The PDK used here is ASAP7 with modified .lib files: the timing, capacitance and power values were changed, while the .lef, .gds and wire RC files are unchanged. All results below are for the modified .lib, and differ from what the original PDK gives.

[config.mk]
export PLATFORM = asap7
export DESIGN_NAME = rgmii_rx_frontend
export DESIGN_NICKNAME = d
export VERILOG_FILES = /design/src/rtl/rgmii_rx_frontend.sv
export SDC_FILE = /design/constraint.sdc
export NUM_CORES = 1
export LEC_CHECK = 0
export BC_NLDM_LIB_FILES = /design/modified/asap7sc7p5t_AO_RVT_FF_nldm_211120.lib /design/modified/asap7sc7p5t_INVBUF_RVT_FF_nldm_220122.lib /design/modified/asap7sc7p5t_OA_RVT_FF_nldm_211120.lib /design/modified/asap7sc7p5t_SIMPLE_RVT_FF_nldm_211120.lib /design/modified/asap7sc7p5t_SEQ_RVT_FF_nldm_220123.lib
export BUFFER_PORTS_ARGS = -buffer_cell BUFx2_ASAP7_75t_R
export CAP_MARGIN = 15
export CORE_UTILIZATION = 48
export CORNER = BC
export CTS_CLUSTER_DIAMETER = 5
export CTS_CLUSTER_SIZE = 8
export DETAILED_ROUTE_END_ITERATION = 12
export PLACE_DENSITY = 0.69
export SYNTH_ARGS = -nofsm -noshare
export SYNTH_HDL_FRONTEND = slang
export SYNTH_SLANG_ARGS = --single-unit
[constraint.sdc]
# times in ps, capacitances in fF
create_clock -name rx_clk -period 750 [get_ports rx_clk]
set_input_delay 150 -clock rx_clk [delete_from_list [all_inputs] [get_ports rx_clk]]
set_output_delay 150 -clock rx_clk [all_outputs]
set_load 1 [all_outputs]
[src/rtl/rgmii_rx_frontend.sv]
// RGMII receive front end: DDR/SDR capture, preamble strip, word packing.
// Optional in-band link status decode under RGMII_INBAND_STATUS_EN.
module rgmii_rx_frontend #(
  parameter int OUT_BYTES    = 4,
  parameter int MIN_PREAMBLE = 2,
  parameter int LEN_W        = 16
) (
  input  logic                   rx_clk,
  input  logic                   reset_n,
  input  logic                   speed_1g,
  input  logic [3:0]             rgmii_rxd,
  input  logic                   rgmii_rx_ctl,
  output logic [8*OUT_BYTES-1:0] out_data,
  output logic [OUT_BYTES-1:0]   out_keep,
  output logic                   out_valid,
  output logic                   out_sof,
  output logic                   out_eof,
  output logic                   out_err,
  output logic [LEN_W-1:0]       out_len,
  output logic [2:0]             link_status
);

  localparam int DW = 8 * OUT_BYTES;
  localparam int CW = $clog2(OUT_BYTES + 1);
  localparam logic [3:0] MIN_P = 4'(MIN_PREAMBLE);
  localparam logic [CW-1:0] FULL = CW'(OUT_BYTES);

  typedef enum logic [1:0] {
    IDLE, PREAMBLE, DATA, DROP
  } state_t;

  state_t state_q, state_d;

  logic [3:0] nib_lo, nib_hi, lo_hold;
  logic ctl_r, ctl_f, half, mode_1g;
  logic stb, dv, er, odd;
  logic [7:0] rx_byte;
  logic [3:0] pcnt_q, pcnt_d;
  logic start, take, flush;
  logic [DW-1:0] acc;
  logic [CW-1:0] acc_cnt;
  logic [OUT_BYTES-1:0] keep_w;
  logic [LEN_W-1:0] len_q;
  logic err_q, sent_q;

  // rising-edge capture: low nibble and DV
  always_ff @(posedge rx_clk or negedge reset_n) begin
    if (!reset_n) begin
      nib_lo <= '0;
      ctl_r  <= 1'b0;
    end else begin
      nib_lo <= rgmii_rxd;
      ctl_r  <= rgmii_rx_ctl;
    end
  end

  // falling-edge capture: high nibble and DV^ER
  always_ff @(negedge rx_clk or negedge reset_n) begin
    if (!reset_n) begin
      nib_hi <= '0;
      ctl_f  <= 1'b0;
    end else begin
      nib_hi <= rgmii_rxd;
      ctl_f  <= rgmii_rx_ctl;
    end
  end

  // speed latch in IDLE and SDR nibble phase tracking
  always_ff @(posedge rx_clk or negedge reset_n) begin
    if (!reset_n) begin
      mode_1g <= 1'b1;
      half    <= 1'b0;
      lo_hold <= '0;
    end else begin
      if (state_q == IDLE)
        mode_1g <= speed_1g;
      if (!mode_1g && ctl_r) begin
        half <= ~half;
        if (!half)
          lo_hold <= nib_lo;
      end else begin
        half <= 1'b0;
      end
    end
  end

  // byte/strobe recovery for both speeds
  always_comb begin
    stb     = 1'b1;
    dv      = ctl_r;
    er      = 1'b0;
    odd     = 1'b0;
    rx_byte = {nib_hi, nib_lo};
    if (mode_1g) begin
      er = ctl_r ^ ctl_f;
    end else if (ctl_r) begin
      stb     = half;
      rx_byte = {nib_lo, lo_hold};
    end else begin
      rx_byte = {4'h0, nib_lo};
      odd     = half;
    end
  end

  // frame state register
  always_ff @(posedge rx_clk or negedge reset_n) begin
    if (!reset_n) begin
      state_q <= IDLE;
      pcnt_q  <= '0;
    end else begin
      state_q <= state_d;
      pcnt_q  <= pcnt_d;
    end
  end

  // next state on byte strobes
  always_comb begin
    state_d = state_q;
    pcnt_d  = pcnt_q;
    start   = 1'b0;
    if (stb) begin
      unique case (state_q)
        IDLE: begin
          if (dv && rx_byte == 8'h55) begin
            state_d = PREAMBLE;
            pcnt_d  = 4'd1;
          end else if (dv) begin
            state_d = DROP;
          end
        end
        PREAMBLE: begin
          if (!dv) begin
            state_d = IDLE;
          end else if (rx_byte == 8'h55) begin
            if (pcnt_q != 4'hF)
              pcnt_d = pcnt_q + 4'd1;
          end else if (rx_byte == 8'hD5 && pcnt_q >= MIN_P) begin
            state_d = DATA;
            start   = 1'b1;
          end else begin
            state_d = DROP;
          end
        end
        DATA: if (!dv) state_d = IDLE;
        DROP: if (!dv) state_d = IDLE;
      endcase
    end
  end

  assign take  = stb && dv && state_q == DATA;
  assign flush = stb && !dv && state_q == DATA;

  // lanes filled in the partial word
  always_comb begin
    keep_w = '0;
    for (int i = 0; i < OUT_BYTES; i++)
      keep_w[i] = CW'(i) < acc_cnt;
  end

  // packing, pending word and output register
  always_ff @(posedge rx_clk or negedge reset_n) begin
    if (!reset_n) begin
      acc       <= '0;
      acc_cnt   <= '0;
      len_q     <= '0;
      err_q     <= 1'b0;
      sent_q    <= 1'b0;
      out_data  <= '0;
      out_keep  <= '0;
      out_valid <= 1'b0;
      out_sof   <= 1'b0;
      out_eof   <= 1'b0;
      out_err   <= 1'b0;
      out_len   <= '0;
    end else begin
      out_data  <= '0;
      out_keep  <= '0;
      out_valid <= 1'b0;
      out_sof   <= 1'b0;
      out_eof   <= 1'b0;
      out_err   <= 1'b0;
      out_len   <= '0;
      if (start) begin
        acc     <= '0;
        acc_cnt <= '0;
        len_q   <= '0;
        err_q   <= 1'b0;
        sent_q  <= 1'b0;
      end
      if (take) begin
        err_q <= err_q | er;
        if (len_q != '1)
          len_q <= len_q + 1'b1;
        if (acc_cnt == FULL) begin
          out_valid <= 1'b1;
          out_data  <= acc;
          out_keep  <= '1;
          out_sof   <= ~sent_q;
          sent_q    <= 1'b1;
          acc       <= {{(DW-8){1'b0}}, rx_byte};
          acc_cnt   <= CW'(1);
        end else begin
          for (int i = 0; i < OUT_BYTES; i++)
            if (acc_cnt == CW'(i))
              acc[i*8 +: 8] <= rx_byte;
          acc_cnt <= acc_cnt + 1'b1;
        end
      end
      if (flush && acc_cnt != '0) begin
        out_valid <= 1'b1;
        out_data  <= acc;
        out_keep  <= keep_w;
        out_sof   <= ~sent_q;
        out_eof   <= 1'b1;
        out_err   <= err_q | odd;
        out_len   <= len_q;
        sent_q    <= 1'b1;
        acc_cnt   <= '0;
      end
    end
  end

`ifdef RGMII_INBAND_STATUS_EN
  logic [2:0] link_q;

  // in-band status only between frames
  always_ff @(posedge rx_clk or negedge reset_n) begin
    if (!reset_n)
      link_q <= '0;
    else if (stb && state_q == IDLE && !dv && !er)
      link_q <= {rx_byte[0], rx_byte[2:1]};
  end

  assign link_status = link_q;
`else
  assign link_status = 3'b000;
`endif

endmodule

[asap7_excerpts/config.mk]
# From asap7/config.mk (excerpt)
# A value set with ?= is a default, which the design's own settings replace.
export DONT_USE_CELLS          = *x1p*_ASAP7* *xp*_ASAP7*
export DONT_USE_CELLS          += SDF* ICG*
export IO_PLACER_H             ?= M4
export IO_PLACER_V             ?= M5
export MIN_ROUTING_LAYER       ?= M2
export MIN_CLK_ROUTING_LAYER   ?= M4
export MAX_ROUTING_LAYER       ?= M7
[asap7_excerpts/tech.lef]
# From asap7/lef/asap7_tech_1x_201209.lef (excerpt)
LAYER M2
  TYPE ROUTING ;
  DIRECTION HORIZONTAL ;
  WIDTH 0.018 ;
  PITCH 0.045 0.036 ;
END M2
LAYER M3
  TYPE ROUTING ;
  DIRECTION VERTICAL ;
  PITCH 0.036 ;
  WIDTH 0.018 ;
END M3
LAYER M4
  TYPE ROUTING ;
  DIRECTION HORIZONTAL ;
  PITCH 0.048 ;
  WIDTH 0.024 ;
END M4
LAYER M5
  TYPE ROUTING ;
  DIRECTION VERTICAL ;
  PITCH 0.048 ;
  WIDTH 0.024 ;
END M5
LAYER M6
  TYPE ROUTING ;
  DIRECTION HORIZONTAL ;
  PITCH 0.064 ;
  WIDTH 0.032 ;
END M6
LAYER M7
  TYPE ROUTING ;
  DIRECTION VERTICAL ;
  PITCH 0.064 ;
  WIDTH 0.032 ;
  TYPE ROUTING ;
  DIRECTION VERTICAL ;
END M7
# From asap7/lef/asap7sc7p5t_28_R_1x_220121a.lef (excerpt)
SITE asap7sc7p5t
  CLASS CORE ;
  SIZE 0.054 BY 0.270 ;
END asap7sc7p5t
[asap7_excerpts/setRC.tcl]
# From asap7/setRC.tcl (excerpt)
# Resistance in kohm and capacitance in fF, per um of wire. Final timing uses extracted values instead.
set_layer_rc -layer M2 -resistance 4.62311E-02 -capacitance 1.84542E-01
set_layer_rc -layer M3 -resistance 3.63251E-02 -capacitance 1.53955E-01
set_layer_rc -layer M4 -resistance 2.03083E-02 -capacitance 1.89434E-01
set_layer_rc -layer M5 -resistance 1.93005E-02 -capacitance 1.71593E-01
set_layer_rc -layer M6 -resistance 1.18619E-02 -capacitance 1.76146E-01
set_layer_rc -layer M7 -resistance 1.25311E-02 -capacitance 1.47030E-01
set_wire_rc -signal -resistance 3.23151E-02 -capacitance 1.73323E-01
set_wire_rc -clock -resistance 5.13971E-02 -capacitance 1.44549E-01
[asap7_excerpts/modified/cells.lib]
/* modified .lib: these are not the original PDK's values */
/* Excerpt of the modified library that the flow read. It holds, for a selection of cell families,
   the type with the most total area after synthesis of run 1. The tables are samples, cut to their
   first index points. Units and nominal conditions, the same in each file, are given once. Other
   cells, attributes and tables are omitted. */
/* /design/modified/asap7sc7p5t_AO_RVT_FF_nldm_211120.lib (modified) */
library (asap7sc7p5t_AO_RVT_FF_nldm_211120) {
  delay_model : table_lookup;
  capacitive_load_unit (1,ff);
  leakage_power_unit : "1pW";
  time_unit : "1ps";
  voltage_unit : "1V";
  input_threshold_pct_fall : 50;
  input_threshold_pct_rise : 50;
  nom_voltage : 0.77;
  output_threshold_pct_fall : 50;
  output_threshold_pct_rise : 50;
  slew_lower_threshold_pct_fall : 10;
  slew_lower_threshold_pct_rise : 10;
  slew_upper_threshold_pct_fall : 90;
  slew_upper_threshold_pct_rise : 90;
  lu_table_template (delay_template_7x7_x1) {
    variable_1 : input_net_transition;
    variable_2 : total_output_net_capacitance;
  }
  cell (AO21x1_ASAP7_75t_R) {
    area : 0.08748;
    leakage_power () {
      value : 58.2307;
    }
    pin (Y) {
      direction : output;
      function : "(A1 * A2) + (B)";
      timing () {
        related_pin : "A1";
        timing_sense : positive_unate;
        timing_type : combinational;
        cell_rise (delay_template_7x7_x1) {
          index_1 ("5, 10, 20");
          index_2 ("0.72, 1.44");
          values ( \
            "9.72135, 11.5147", \
            "10.4135, 12.2098", \
            "11.5596, 13.3888" \
          );
        }
      }
    }
    pin (A1) {
      direction : input;
      capacitance : 0.551807;
    }
    pin (A2) {
      direction : input;
      capacitance : 0.564414;
    }
    pin (B) {
      direction : input;
      capacitance : 0.564672;
    }
  }
}
/* /design/modified/asap7sc7p5t_INVBUF_RVT_FF_nldm_220122.lib (modified) */
library (asap7sc7p5t_INVBUF_RVT_FF_nldm_211120) {
  lu_table_template (delay_template_7x7_x1) {
    variable_1 : input_net_transition;
    variable_2 : total_output_net_capacitance;
  }
  cell (BUFx2_ASAP7_75t_R) {
    area : 0.0729;
    leakage_power () {
      value : 60.885;
    }
    pin (Y) {
      direction : output;
      function : "A";
      timing () {
        related_pin : "A";
        timing_sense : positive_unate;
        timing_type : combinational;
        cell_rise (delay_template_7x7_x1) {
          index_1 ("5, 10");
          index_2 ("1.44, 2.88, 5.76");
          values ( \
            "13.8596, 16.3575, 20.7867", \
            "15.525, 18.0165, 22.4483" \
          );
        }
      }
    }
    pin (A) {
      direction : input;
      capacitance : 0.513567;
    }
  }
  cell (INVx1_ASAP7_75t_R) {
    area : 0.04374;
    leakage_power () {
      value : 22.179;
    }
    pin (Y) {
      direction : output;
      function : "!A";
      timing () {
        related_pin : "A";
        timing_sense : negative_unate;
        timing_type : combinational;
        cell_rise (delay_template_7x7_x1) {
          index_1 ("5, 10, 20");
          index_2 ("0.72, 1.44");
          values ( \
            "3.91253, 5.40021", \
            "5.02593, 6.66703", \
            "6.60162, 8.7815" \
          );
        }
      }
    }
    pin (A) {
      direction : input;
      capacitance : 0.567484;
    }
  }
}
/* /design/modified/asap7sc7p5t_OA_RVT_FF_nldm_211120.lib (modified) */
library (asap7sc7p5t_OA_RVT_FF_nldm_211120) {
  lu_table_template (delay_template_7x7_x1) {
    variable_1 : input_net_transition;
    variable_2 : total_output_net_capacitance;
  }
  power_lut_template (power_template_7x7_x1) {
    variable_1 : input_transition_time;
    variable_2 : total_output_net_capacitance;
  }
  cell (OAI22x1_ASAP7_75t_R) {
    area : 0.1458;
    leakage_power () {
      value : 74.4484;
    }
    pin (Y) {
      direction : output;
      function : "(!A1 * !A2) + (!B1 * !B2)";
      timing () {
        related_pin : "A1";
        timing_sense : negative_unate;
        timing_type : combinational;
        cell_rise (delay_template_7x7_x1) {
          index_1 ("5, 10, 20");
          index_2 ("0.72, 1.44");
          values ( \
            "6.82151, 8.64426", \
            "7.8289, 9.64629", \
            "9.30341, 11.4517" \
          );
        }
      }
      internal_power () {
        related_pin : "B2";
        when : "(!A1 * A2 * !B1)";
        rise_power (power_template_7x7_x1) {
          index_1 ("5, 10, 20");
          index_2 ("0.72, 1.44");
          values ( \
            "0.398233, 0.39929", \
            "0.391409, 0.391735", \
            "0.390177, 0.390969" \
          );
        }
      }
    }
    pin (A1) {
      direction : input;
      capacitance : 1.10183;
    }
    pin (A2) {
      direction : input;
      capacitance : 1.22837;
    }
    pin (B1) {
      direction : input;
      capacitance : 1.01604;
    }
    pin (B2) {
      direction : input;
      capacitance : 1.14932;
    }
  }
}
/* /design/modified/asap7sc7p5t_SIMPLE_RVT_FF_nldm_211120.lib (modified) */
library (asap7sc7p5t_SIMPLE_RVT_FF_nldm_250407) {
  lu_table_template (delay_template_7x7) {
    variable_1 : input_net_transition;
    variable_2 : total_output_net_capacitance;
  }
  power_lut_template (power_template_7x7) {
    variable_1 : input_transition_time;
    variable_2 : total_output_net_capacitance;
  }
  cell (AND3x1_ASAP7_75t_R) {
    area : 0.08748;
    cell_leakage_power : 58.0341;
    leakage_power () {
      value : 58.0341;
    }
    pin (Y) {
      direction : output;
      function : "(A * B * C)";
      timing () {
        related_pin : "A";
        timing_sense : positive_unate;
        timing_type : combinational;
        cell_rise (delay_template_7x7) {
          index_1 ("5, 10, 20");
          index_2 ("0.72, 1.44");
          values ( \
            "19.4016, 22.5549", \
            "20.9484, 24.0841", \
            "24.0144, 27.1666" \
          );
        }
      }
    }
    pin (A) {
      direction : input;
      capacitance : 0.542257;
    }
    pin (B) {
      direction : input;
      capacitance : 0.508331;
    }
    pin (C) {
      direction : input;
      capacitance : 0.535696;
    }
  }
  cell (NAND2x1_ASAP7_75t_R) {
    area : 0.08748;
    cell_leakage_power : 48.195;
    leakage_power () {
      value : 48.195;
    }
    pin (Y) {
      direction : output;
      function : "(!A) + (!B)";
      timing () {
        related_pin : "A";
        timing_sense : negative_unate;
        timing_type : combinational;
        cell_rise (delay_template_7x7) {
          index_1 ("5, 10");
          index_2 ("0.72, 1.44, 2.88");
          values ( \
            "6.4366, 8.09848, 11.3289", \
            "7.797, 9.46881, 12.7212" \
          );
        }
      }
    }
    pin (A) {
      direction : input;
      capacitance : 1.0574;
    }
    pin (B) {
      direction : input;
      capacitance : 1.05894;
    }
  }
  cell (NOR2x1_ASAP7_75t_R) {
    area : 0.08748;
    cell_leakage_power : 36.6983;
    leakage_power () {
      value : 36.6983;
    }
    pin (Y) {
      direction : output;
      function : "(!A * !B)";
      timing () {
        related_pin : "A";
        timing_sense : negative_unate;
        timing_type : combinational;
        cell_rise (delay_template_7x7) {
          index_1 ("5, 10, 20");
          index_2 ("0.72, 1.44, 2.88");
          values ( \
            "8.64918, 11.0573, 15.7671", \
            "10.2028, 12.6877, 17.4211", \
            "12.2043, 15.167, 20.4266" \
          );
        }
      }
      internal_power () {
        related_pin : "B";
        rise_power (power_template_7x7) {
          index_1 ("5, 10, 20");
          index_2 ("0.72, 1.44, 2.88");
          values ( \
            "0.65271, 0.667794, 0.679926", \
            "0.635939, 0.648449, 0.664934", \
            "0.632976, 0.639323, 0.649836" \
          );
        }
      }
    }
    pin (A) {
      direction : input;
      capacitance : 0.926024;
    }
    pin (B) {
      direction : input;
      capacitance : 0.938561;
    }
  }
  cell (OR3x1_ASAP7_75t_R) {
    area : 0.08748;
    cell_leakage_power : 68.4383;
    leakage_power () {
      value : 68.4383;
    }
    pin (Y) {
      direction : output;
      function : "(A) + (B) + (C)";
      timing () {
        related_pin : "A";
        timing_sense : positive_unate;
        timing_type : combinational;
        cell_rise (delay_template_7x7) {
          index_1 ("5, 10, 20");
          index_2 ("0.72, 1.44");
          values ( \
            "12.4819, 15.0826", \
            "14.2403, 16.8443", \
            "16.642, 19.2835" \
          );
        }
      }
    }
    pin (A) {
      direction : input;
      capacitance : 0.483734;
    }
    pin (B) {
      direction : input;
      capacitance : 0.453758;
    }
    pin (C) {
      direction : input;
      capacitance : 0.478238;
    }
  }
  cell (TIEHIx1_ASAP7_75t_R) {
    area : 0.04374;
    cell_leakage_power : 0.847549;
    leakage_power () {
      value : 0.847549;
    }
    pin (H) {
      direction : output;
      function : "1";
    }
  }
  cell (XNOR2x2_ASAP7_75t_R) {
    area : 0.16038;
    cell_leakage_power : 149.734;
    leakage_power () {
      value : 149.734;
    }
    pin (Y) {
      direction : output;
      function : "(A * B) + (!A * !B)";
      timing () {
        related_pin : "A";
        timing_sense : non_unate;
        timing_type : combinational;
        cell_rise (delay_template_7x7) {
          index_1 ("5, 10, 20");
          index_2 ("1.44, 2.88");
          values ( \
            "25.2971, 28.0633", \
            "26.7067, 29.4795", \
            "29.1737, 31.943" \
          );
        }
      }
    }
    pin (A) {
      direction : input;
      capacitance : 1.10388;
    }
    pin (B) {
      direction : input;
      capacitance : 1.03463;
    }
  }
}
/* /design/modified/asap7sc7p5t_SEQ_RVT_FF_nldm_220123.lib (modified) */
library (asap7sc7p5t_SEQ_RVT_FF_nldm_220123) {
  lu_table_template (delay_template_7x7) {
    variable_1 : input_net_transition;
    variable_2 : total_output_net_capacitance;
  }
  power_lut_template (passive_power_template_7x1) {
    variable_1 : input_transition_time;
  }
  cell (DFFASRHQNx1_ASAP7_75t_R) {
    area : 0.37908;
    leakage_power () {
      value : 169.697;
    }
    pin (QN) {
      direction : output;
      function : "IQN";
      timing () {
        related_pin : "CLK";
        timing_sense : non_unate;
        timing_type : rising_edge;
        cell_rise (delay_template_7x7) {
          index_1 ("5, 10");
          index_2 ("0.72, 1.44");
          values ( \
            "29.5551, 32.3806", \
            "30.7672, 33.6008" \
          );
        }
      }
    }
    pin (CLK) {
      direction : input;
      capacitance : 0.412585;
      internal_power () {
        when : "(!D * !RESETN * !SETN * !QN)";
        rise_power (passive_power_template_7x1) {
          index_1 ("5, 10");
          values ( \
            "0.351225, 0.346143" \
          );
        }
      }
    }
    pin (D) {
      direction : input;
      capacitance : 0.511212;
    }
    pin (RESETN) {
      direction : input;
      capacitance : 0.658385;
    }
    pin (SETN) {
      direction : input;
      capacitance : 0.954857;
    }
    ff (IQN,IQNN) {
      clear : "!SETN";
      clocked_on : "CLK";
      next_state : "!D";
      preset : "!RESETN";
    }
  }
}
The following results are with the modified .lib, not the original.
======== Word-level counts from Yosys, hierarchy flattened ========
Cells that the tools add are included.
storage, ports and cells
  flip-flop bits (word level) ............. 131
  input port bits ......................... 8
  output and inout port bits .............. 59
  logic and storage cells ................. 132
operators by class
  add/sub/neg operators ................... 3
  magnitude comparators ................... 5
  eq/ne operators ......................... 18
  multiplexer cells ....................... 60
  bitwise logic cells ..................... 5
  reduce and logical (&&, ||, !) cells .... 20
operators with widths
  kind                                                                   count
  32-bit two-way mux                                                     6
  16-bit two-way mux                                                     4
  8-bit two-way mux                                                      6
  4-bit two-way mux                                                      7
  1-bit two-way mux                                                      26
  16-bit by 1-bit adder with 16-bit output, second input constant        1
  16-bit != test, second input constant                                  1
  3-bit two-way mux                                                      4
  2-bit two-way mux                                                      5
  8-bit by 7-bit == test with 1-bit output, second input constant        1
  8-bit == test, second input constant                                   1
  1-bit logical AND                                                      8
  2-bit != test, second input constant                                   4
  4-bit one-hot mux with 2 select lines                                  1
  3-bit by 2-bit == test with 1-bit output, second input constant        2
  1-bit by 3-bit < comparator with 1-bit output, first input constant    2
  2-bit by 3-bit < comparator with 1-bit output, first input constant    2
  2-bit one-hot mux with 3 select lines                                  1
  6-bit AND reduction                                                    1
  3-bit nonzero test                                                     2
  4-bit by 1-bit adder with 4-bit output, second input constant          1
  2-bit == test, second input constant                                   2
  4-bit by 2-bit >= comparator with 1-bit output, second input constant  1
  4-bit != test, second input constant                                   1
  other kinds (17)                                                       21

======== Depth between registers and ports, before layout ========
Gate-level depths: netlist of run 1.
  depth in word-level cells ............... 13
  gate-level depth with buffers ........... 10
  mapped depth without buffers ............ 6

======== The excerpt's cells in the synthesized netlist of run 1 ========
instances and area
  library cell                   count  total area (µm²)
  DFFASRHQNx1                    130    49.280
  NOR2x1                         61     5.336
  OAI22x1                        25     3.645
  INVx1                          82     3.587
  BUFx2                          29     2.114
  OR3x1                          23     2.012
  AND3x1                         21     1.837
  AO21x1                         20     1.750
  NAND2x1                        12     1.050
  XNOR2x2                        2      0.321
  TIEHIx1                        1      0.044
  types not in the excerpt (24)  102    11.547
  total                          508    82.523

The following results are with the modified .lib, not the original.
==> results of run 1 <==
==> cells in the mapped netlist (all sizes together) <==
library cell,n
BUF,37
OA21,11
INV,83
AND4,5
NAND3,4
TIEHI,1
OAI22,25
OR2,7
NAND2,12
OR4,9
OAI21,15
AO21,21
OA211,2
OR5,2
AOI211,2
OR3,23
NOR3,6
OA22,1
NOR2,61
TIELO,1
AND5,2
AO32,1
DFFASRHQN,130
AOI21,12
AND3,22
XNOR2,2
AND2,11
==> placed cells by master, fill, tap and decap left out, types with 3 or more instances in the layout <==
cell type	count
DFFASRHQNx1	130
TIEHIx1	130
INVx1	86
BUFx2	64
NOR2x1	61
OAI22x1	25
OR3x1	23
AND3x1	21
AO21x1	20
BUFx10	16
OAI21x1	15
NAND2x1	12
AOI21x1	12
AND2x2	11
OA21x2	11
OR4x1	8
OR2x2	7
NOR3x1	6
AND4x1	5
NAND3x1	3
TIELOx1	3
INVx3	3
INVx4	3
BUFx12	3
BUFx24	3
==> worst max-delay path, delay by kind of cell (launching register included) <==
kind | cells | cell delay [ps]
AO/OA/AOI/OAI | 3 | 51
flip-flops | 1 | 32
AND/OR/NAND/NOR | 3 | 131
==> per-layer routing <==
metal	GRT usage (%)	share of wire, %	wire length, microns
M2	18.4	37	517
M3	15.0	51	701
M4	3.00	9.2	127
M5	2.25	2.7	37
M6	0	0	0
M7	0	0	0
==> layout make-up <==
class	count	share of cell area (%)
sequential	130	49.7
multi-input combinational	256	26.7
tie	133	5.86
clock buffer	26	5.82
timing repair buffer	64	4.78
inverter	82	3.63
tap	96	2.82
clock inverter	11	0.705
==> state kept, by name, indices dropped and copies added, names as in the netlist, 2 cells and up <==
signal,cells
pcnt_q,4
lo_hold,4
out_len,16
nib_lo,4
nib_hi,4
out_keep,3
len_q,16
state_q,2
acc,32
out_data,32
acc_cnt,3
==> power groups by stage <==
stage	Combinational, mW	Clock, mW	Sequential (mW)
floorplan	0.120	0.00191	0.298
global placement	0.125	0.00191	0.313
detailed placement	0.128	0.00191	0.314
CTS	0.129	0.308	0.310
global route	0.137	0.317	0.313
finish	0.129	0.306	0.310
==> through the flow <==
stage | power [mW] | utilization (%) | setup slack, ps
after floorplan | 0.420 | - | 191
after global placement | 0.440 | 54.8 | 155
after detailed placement | 0.444 | 54.8 | 149
after CTS | 0.746 | 58.6 | 140
after global routing | 0.767 | 58.6 | 133
final | 0.744 | 58.6 | 137
==> worst max path at each step <==
stage | startpoint | endpoint | slack [ps]
CTS | nib_hi[0] | acc_cnt[2] | 140
finish | nib_hi[0] | acc_cnt[2] | 137
global placement | nib_hi[0] | acc_cnt[2] | 155
floorplan | nib_hi[0] | acc[6] | 191
global route | nib_hi[0] | acc_cnt[2] | 133
detailed placement | nib_hi[0] | acc_cnt[2] | 149
==> kinds of logic (layout without fill, tap and decap cells) <==
family,Yosys count,count (layout),share of synthesized area (%)
flops,130,130,59.7
buf+inv,120,183,8.07
xor+xnor,2,2,0.389
compound gates,90,90,12.9
other cells,2,133,0.106
simple gates,164,164,18.9
==> key figures, run 1 <==
Critical path
  – Slowest stage delay, CP: 65 ps
  – CP max stage cell: AND3x1
  – Worst-path cell chain: NOR2x1 > AO32x1 > OA21x2 > AND3x1 > OR3x1 > OAI22x1
  – Reg2Reg Depth: 6
  – Reg2Reg Setup Slack: 137 ps
  – CP Capture Type: flip-flop
  – CP required: 800 ps
  – Crit path launch type: flip-flop
  – CP max FO: 19
  – WP data arrival: 663 ps
  – Critical path type: reg2reg
  – Reg2reg start: nib_hi[0]
  – Worst reg2reg endpoint: acc_cnt[2]

Floorplanning
  – Die Height: 15.1 microns
  – Core ar.: 169 sq um
  – Die W: 15.1 microns
  – Die area: 228 sq um
  – # rows: 48
  – Initial Utilization: 48.7%
  – Num ports: 67

Clock tree
  – PostCTS Resize Cnt: 0
  – H-Tree Depth: 4
  – CTS tree: done
  – CTS max path bufs: 2
  – Post-CTS Setup Inserts: 0
  – Worst skew pair latency: 70 ps
  – TritonCTS Sinks: 130
  – Clk slew on worst S/H paths: 11 ps
  – Root Driver: BUFx4
  – CTS Hold Bufs: 0
  – Num CTS Buffers: 17

Synthesis
  – Mapped Avg Cell Area: 0.162 sq um
  – Cell Area, Synth: 82.5 sq um
  – Post-synthesis cell count: 508
  – Top cells by area, synth: DFFASRHQNx1 60%, NOR2x1 6.5%, OAI22x1 4.4%
  – Synth unique cells: 35
  – Register area share after synthesis: 59.7%
  – Yosys top cell area share: 59.7%
  – Yosys synthesis warning count: 1
  – Post-synth top area cell: DFFASRHQNx1
  – Number of synthesized register bits: 130

STA
  – Slew @ Worst Pin: 193 ps
  – Hold_ws: 30.8 ps
  – Final Hold Viols: 0
  – # setup viols final: 0
  – Setup TNS: 0 ps
  – Slew Viols, Final: 0
  – Layout Skew: 10.1 ps
  – Slew HR: 39.6%
  – RSZ-0062 raised after global routing: false

Power
  – NetSw: 216 uW
  – Power per cell area: 7500 mW/mm^2
  – Max IR drop VDD: 0.00256 V
  – LEAKAGE: 32.3 nW
  – Share of power burned in registers: 41.6%
  – Int Pwr: 528 uW
  – Power share of the combinational group: 17.3%
  – Clock network fraction of design power: 41.1%
  – Sw Share: 29.1%

Routing
  – DRC viols: 0
  – WL per Instance: 1.73 microns
  – Final WL: 1.38 mm
  – Vias per std cell: 6.20
  – Post-route ant nets: 0
  – Drt pass-1 iters: 4
  – Vias: 4,946
  – 1st-iter DRT viols: 200

Finish
  – Post-Layout Inst Area: 99.2 sq um
  – Fraction of layout cells with a size suffix above 1: 19.2%
  – Finished Layout Cells: 798
  – Fill count: 865
  – Area delta synth->final: 20.2%
  – Storage cell area: 49.3 sq um
  – Footprint of the multi-input gates: 26.5 sq um
  – Ant diodes: 0
  – Nets@finish: 697

Global routing
  – Global-route wire length before repair: 2.28 mm
  – Global Route Usage Sum: 7.82%
  – Largest net degree at the start of global routing: 119
  – Vias in the first global route: 4,568
  – Gr ovfl total: 0

Hold path
  – Hold Path Depth: 1
  – Min-Delay Path Class: reg2reg
  – Hold path endpoint: sent_q
  – Worst Hold Launch: sent_q

Status
  – Status: completed

Place
  – Dpl hpwl: 946 microns
  – Placed insts: 762
  – Placed Area: 92.8 sq um
  – PortBufs: 63
  – Final GP Congestion: 0.538

Flow run
  – Max-cap violations: 0
No activity file was read; power rests on OpenSTA's default activity.
==> run 2: changes to the inputs <==
Settings changed: PLACE_DENSITY 0.69 to 0.71.
Clock period 750 ps to 506 ps, I/O delays scaled along.
The following results are with the modified .lib, not the original.
==> key figures, run 2 (same netlist as run 1, synthesis figures left out) <==
Critical path
  – WP data arrival: 496 ps (-167 ps)
  – CP max FO: 18 (-1)
  – Reg2Reg Depth: 7 (+1)
  – Worst reg2reg endpoint: acc[5]
  – Critical path type: reg2reg
  – Worst Setup EP: acc[5]
  – CP required: 556 ps (-244 ps)
  – Reg2Reg Setup Slack: 60 ps (-77 ps)
  – Reg2reg start: nib_hi[0]
  – Crit path launch type: flip-flop
  – Start point of the critical path: nib_hi[0]
  – CP Capture Type: flip-flop

Place
  – Final GP Congestion: 0.554 (+3.0%)
  – Dpl hpwl: 959 microns (+1.4%)
  – Placed insts: 763 (+0.13%)
  – PortBufs: 63 (unchanged)

Flow run
  – Max-cap violations: 0 (unchanged)

Routing
  – Final WL: 1.36 mm (-1.4%)
  – 1st-iter DRT viols: 188 (-6.0%)
  – Drt pass-1 iters: 4 (unchanged)
  – Post-route ant nets: 0 (unchanged)
  – WL per Instance: 1.71 microns (-1.6%)
  – DRC viols: 0 (unchanged)
  – Vias per std cell: 6.26 (+0.92%)
  – Vias: 4,998 (+1.1%)

STA
  – Slew @ Worst Pin: 215 ps (+22.2 ps)
  – RSZ-0062 raised after global routing: false
  – # setup viols final: 0 (unchanged)
  – Slew Viols, Final: 0 (unchanged)
  – Layout Skew: 10.3 ps (+0.238 ps)
  – Final Hold Viols: 0 (unchanged)
  – Slew HR: 32.7% (-6.9 points)
  – Setup TNS: 0 ps (unchanged)
  – Hold_ws: 31.0 ps (+0.183 ps)

Finish
  – Nets@finish: 698 (+0.14%)
  – Area delta synth->final: 19.2%
  – Fill count: 872 (+0.81%)
  – Ant diodes: 0 (unchanged)
  – Most frequent cells in the layout: 130 x DFFASRHQNx1, 130 x TIEHIx1, 86 x INVx1
  – Fraction of layout cells with a size suffix above 1: 19.3% (+0.11 points)
  – Finished Layout Cells: 799 (+0.13%)
  – Biggest regs: acc (32), out_data (32)

Status
  – Status: completed

Floorplanning
  – # rows: 48 (unchanged)
  – Num ports: 67 (unchanged)
  – Die area: 228 sq um (unchanged)
  – Initial Utilization: 48.7% (unchanged)
  – Die Height: 15.1 microns (unchanged)
  – Die W: 15.1 microns (unchanged)
  – Core ar.: 169 sq um (unchanged)

Clock tree
  – Worst skew pair latency: 70 ps (about the same)
  – CTS tree: done
  – TritonCTS Sinks: 130 (unchanged)
  – H-Tree Depth: 4 (unchanged)
  – CTS max path bufs: 2 (unchanged)
  – CTS Hold Bufs: 0 (unchanged)
  – PostCTS Resize Cnt: 0 (unchanged)
  – Post-CTS Setup Inserts: 0 (unchanged)
  – Root Driver: BUFx4
  – Num CTS Buffers: 17 (unchanged)
  – Clk slew on worst S/H paths: 11 ps (about the same)

Power
  – Max IR drop VDD: 0.00325 V (+27%)
  – Final Total Pwr: 1.03 mW (+39%)
  – LEAKAGE: 31.6 nW (-2.1%)
  – Power per cell area: 10,500 mW/mm^2 (+40%)

Hold path
  – Min-Delay Path Class: reg2reg
  – Worst Hold Launch: sent_q

Global routing
  – Largest net degree at the start of global routing: 101 (-15%)
  – Gr ovfl total: 0 (unchanged)
  – Global Route Usage Sum: 7.76% (-0.056 points)
  – Global-route wire length before repair: 2.27 mm (-0.26%)
  – Vias in the first global route: 4,756 (+4.1%)
-- run 2: cell count changes in the layout (fill, tap and decap cells not counted) --
cell,previous run,this run
INVx5,0,8
BUFx24,3,0
INVx3,3,1
BUFx2,64,63
BUFx3,0,1
BUFx6f,2,1
INVx4,3,2
-- run 2: report_power, final --
group,leakage (nW),switching (mW),internal (mW)
Sequential,12.2,0.0661,0.393
Clock,3.45,0.151,0.231
Combinational,15.9,0.108,0.0834
Total,31.6,0.325,0.707
-- run 2: through the flow --
step	setup slack (ps)	area (sq um)	util, %
after global placement	71.6	92.9	54.8
final	59.7	98.3	58.1
after CTS	63.1	98.3	58.1
after floorplan	68.8	88.3	-
after detailed placement	70.5	92.9	54.8
after global routing	54.0	98.3	58.1
-- run 2: worst min-delay path by stage --
| stage | end | slack, ps | cells after the start |
|---|---|---|---|
| 2_1_floorplan | sent_q | 29 | 1 |
| 3_3_place_gp | sent_q | 31 | 1 |
| 3_5_place_dp | sent_q | 31 | 1 |
| 4_1_cts | sent_q | 31 | 1 |
| 5_1_grt | sent_q | 32 | 1 |
| 6_report | sent_q | 31 | 1 |
-- run 2: area by class of cell --
cell class	count	area (sq um)	share of cell area, %
Tap cell	96	2.80	2.85
Multi-Input combinational cell	256	26.5	26.9
Sequential cell	130	49.3	50.1
Inverter	82	3.60	3.66
Clock buffer	21	4.24	4.31
Tie cell	133	5.82	5.92
Timing Repair Buffer	65	4.83	4.91
Clock inverter	16	1.28	1.30
-- run 2: worst max-delay path: stages, from the launching register on --
cell	delay [ps]
DFFASRHQNx1	31
NOR2x1	13
AO32x1	22
OA21x2	15
AND3x1	18
BUFx3	27
OR3x1	35
OAI21x1	6
-- run 2: routing by layer --
metal	share of wire, %	vias up	wire length [microns]	track usage [%]
M1	-	1860	-	-
M2	34	2794	465	16.8
M3	53	293	728	15.9
M4	9.5	51	130	2.89
M5	2.9	0	40	2.52
M6	0	0	0	0
M7	0	-	0	0
==> run 3: changes to the inputs <==
--- a/config.mk
+++ b/config.mk
@@ -12,3 +12,3 @@
 export CORNER = BC
-export CTS_CLUSTER_DIAMETER = 5
+export CTS_CLUSTER_DIAMETER = 15
 export CTS_CLUSTER_SIZE = 8
@@ -16,2 +16,3 @@
 export PLACE_DENSITY = 0.71
+export SLEW_MARGIN = 15
 export SYNTH_ARGS = -nofsm -noshare
==> constraint.sdc (replaced) <==
# times in ps, capacitances in fF
create_clock -name rx_clk -period 506 [get_ports rx_clk]
set_input_delay 25.3 -clock rx_clk [delete_from_list [all_inputs] [get_ports rx_clk]]
set_output_delay 25.3 -clock rx_clk [all_outputs]
set_load 1 [all_outputs]
The following results are with the modified .lib, not the original.
==> key figures, run 3 (same netlist as run 1, synthesis figures left out) <==
Finish
  – Nets@finish: 721 (+3.3%)
  – Fraction of layout cells with a size suffix above 1: 21.9% (+2.6 points)
  – Ant diodes: 0 (unchanged)
  – Biggest regs: acc (32), out_data (32)
  – Post-Layout Inst Area: 100 sq um (+1.7%)
  – Most frequent cells in the layout: 130 x DFFASRHQNx1, 130 x TIEHIx1, 86 x INVx1, 86 x BUFx2, 61 x NOR2x1
  – Finished Layout Cells: 822 (+2.9%)
  – Area delta synth->final: 21.2%

Global routing
  – Global-route wire length before repair: 2.31 mm (+1.5%)
  – Gr ovfl total: 0 (unchanged)
  – Vias in the first global route: 4,822 (+1.4%)
  – Global Route Usage Sum: 7.88% (+0.12 points)
  – Largest net degree at the start of global routing: 101 (unchanged)

Clock tree
  – H-Tree Depth: 4 (unchanged)
  – CTS max path bufs: 2 (unchanged)
  – Num CTS Buffers: 17 (unchanged)
  – Worst skew pair latency: 70 ps (about the same)
  – Root Driver: BUFx4
  – PostCTS Resize Cnt: 0 (unchanged)
  – TritonCTS Sinks: 130 (unchanged)
  – Clk slew on worst S/H paths: 12 ps (about the same)
  – CTS tree: done

Power
  – Final Total Pwr: 1.04 mW (+0.38%)
  – Clock network fraction of design power: 36.9% (about the same)
  – LEAKAGE: 32.3 nW (+2.2%)
  – NetSw: 326 uW (+0.39%)
  – Share of power burned in registers: 44.3% (-0.2 points)
  – Max IR drop VDD: 0.00310 V (-4.6%)
  – Int Pwr: 710 uW (+0.38%)
  – Sw Share: 31.5% (about the same)
  – Power share of the combinational group: 18.8% (+0.3 points)
  – Power per cell area: 10,400 mW/mm^2 (-1.3%)

Hold path
  – Hold path endpoint: nib_lo[3]
  – Hold Path Depth: 4 (+3)
  – Worst Hold Launch: rgmii_rxd[3]
  – Min-Delay Path Class: in2reg

Critical path
  – Reg2Reg Depth: 7 (unchanged)
  – Reg2Reg Setup Slack: 59 ps (about the same)
  – Reg2reg start: nib_hi[0]
  – Worst reg2reg endpoint: acc[1]
  – CP required: 556 ps (about the same)
  – CP max FO: 18 (unchanged)
  – Crit path launch type: flip-flop
  – Start point of the critical path: nib_hi[0]
  – Slowest stage delay, CP: 35 ps (about the same)
  – CP Capture Type: flip-flop
  – CP max stage cell: OR3x1
  – Critical path type: reg2reg
  – Worst-path cell chain: NOR2x1 > AO32x1 > OA21x2 > AND3x1 > BUFx3 > OR3x1 > OAI21x1
  – Critical path's top delay family: simple AND/OR/NAND/NOR gates
  – Worst path bufs/invs: 1 (unchanged)
  – WP data arrival: 497 ps (about the same)

Place
  – Pre-CTS setup slack: 70.5 ps (unchanged)
  – PortBufs: 63 (unchanged)
  – Placed Area: 92.9 sq um (unchanged)
  – Placed insts: 763 (unchanged)
  – Final GP Congestion: 0.554 (unchanged)
  – Dpl hpwl: 959 microns (unchanged)

STA
  – Slew Viols, Final: 0 (unchanged)
  – Final Hold Viols: 0 (unchanged)
  – Layout Skew: 10.5 ps (+0.174 ps)
  – Slew HR: 25.5% (-7.2 points)
  – Setup TNS: 0 ps (unchanged)
  – RSZ-0062 raised after global routing: false
  – Slew @ Worst Pin: 238 ps (+22.9 ps)
  – # setup viols final: 0 (unchanged)
  – Post-route worst setup slack: 59.0 ps (-0.714 ps)

Floorplanning
  – # rows: 48 (unchanged)
  – Num ports: 67 (unchanged)
  – Initial Utilization: 48.7% (unchanged)
  – Die area: 228 sq um (unchanged)
  – Die W: 15.1 microns (unchanged)
  – Core ar.: 169 sq um (unchanged)
  – Die Height: 15.1 microns (unchanged)

Status
  – Status: completed

Routing
  – Drt pass-1 iters: 4 (unchanged)
  – M2 WL: 464 microns (-0.22%)
  – DRC viols: 0 (unchanged)
  – WL M4: 128 microns (-1.5%)
  – Vias per std cell: 6.20 (-0.91%)
  – 1st-iter DRT viols: 189 (+0.53%)
  – Vias: 5,095 (+1.9%)
  – M3 wire length: 755 microns (+3.7%)
  – Post-route ant nets: 0 (unchanged)
  – Final WL: 1.39 mm (+1.8%)
  – WL per Instance: 1.69 microns (-1.1%)

Flow run
  – Max-cap violations: 0 (unchanged)
[run 3: changes by cell type in the layout (fill, tap and decap cells not counted)]
cell	change
BUFx2	+23
[run 3: worst max path at each step]
stage / endpoint / depth (start not counted)
6_report: acc[1] / 7
2_1_floorplan: acc[6] / 8
3_5_place_dp: len_q[5] / 7
4_1_cts: len_q[5] / 7
5_1_grt: len_q[5] / 7
3_3_place_gp: len_q[5] / 7
[run 3: repair_timing]
action | CTS | global route
hold buffers | 20 | 3
endpoints found under the hold margin | 31 | 3
setup buffers | 0 | 0
[run 3: final cells by class]
class | count | area (sq um)
Clock buffer | 21 | 4.24
Clock inverter | 16 | 1.28
Fill cell | 872 | 69.3
Inverter | 82 | 3.60
Multi-Input combinational cell | 256 | 26.5
Sequential cell | 130 | 49.3
Tap cell | 96 | 2.80
Tie cell | 133 | 5.82
Timing Repair Buffer | 88 | 6.50
[run 3: through the flow]
step,utilization [%],hold slack [ps]
after global placement,54.8,29.8
final,59.1,3.47
after detailed placement,54.8,29.9
after floorplan,-,4.67
after CTS,58.9,0.897
after global routing,59.1,0.0431
[run 3: power by group through the flow]
stage / combinational, mW / sequential (mW) / clock (mW)
2_1_floorplan: 0.178 / 0.442 / 0.00283
3_3_place_gp: 0.186 / 0.463 / 0.00283
3_5_place_dp: 0.190 / 0.465 / 0.00283
4_1_cts: 0.194 / 0.459 / 0.387
5_1_grt: 0.206 / 0.463 / 0.402
6_report: 0.195 / 0.459 / 0.382
[run 3: metal layers]
| layer | global-route usage (%) | vias up | part of all wire [%] |
|---|---|---|---|
| M1 | - | 1906 | - |
| M7 | 0 | - | 0 |
| M5 | 2.51 | 0 | 2.9 |
| M6 | 0 | 0 | 0 |
| M3 | 16.3 | 309 | 54 |
| M2 | 16.9 | 2827 | 33 |
| M4 | 2.84 | 53 | 9.2 |
[run 3: tightest hold or removal path, cell delays in order]
cell and delay (ps):
BUFx2 11, BUFx2 13, BUFx2 14, BUFx2 13
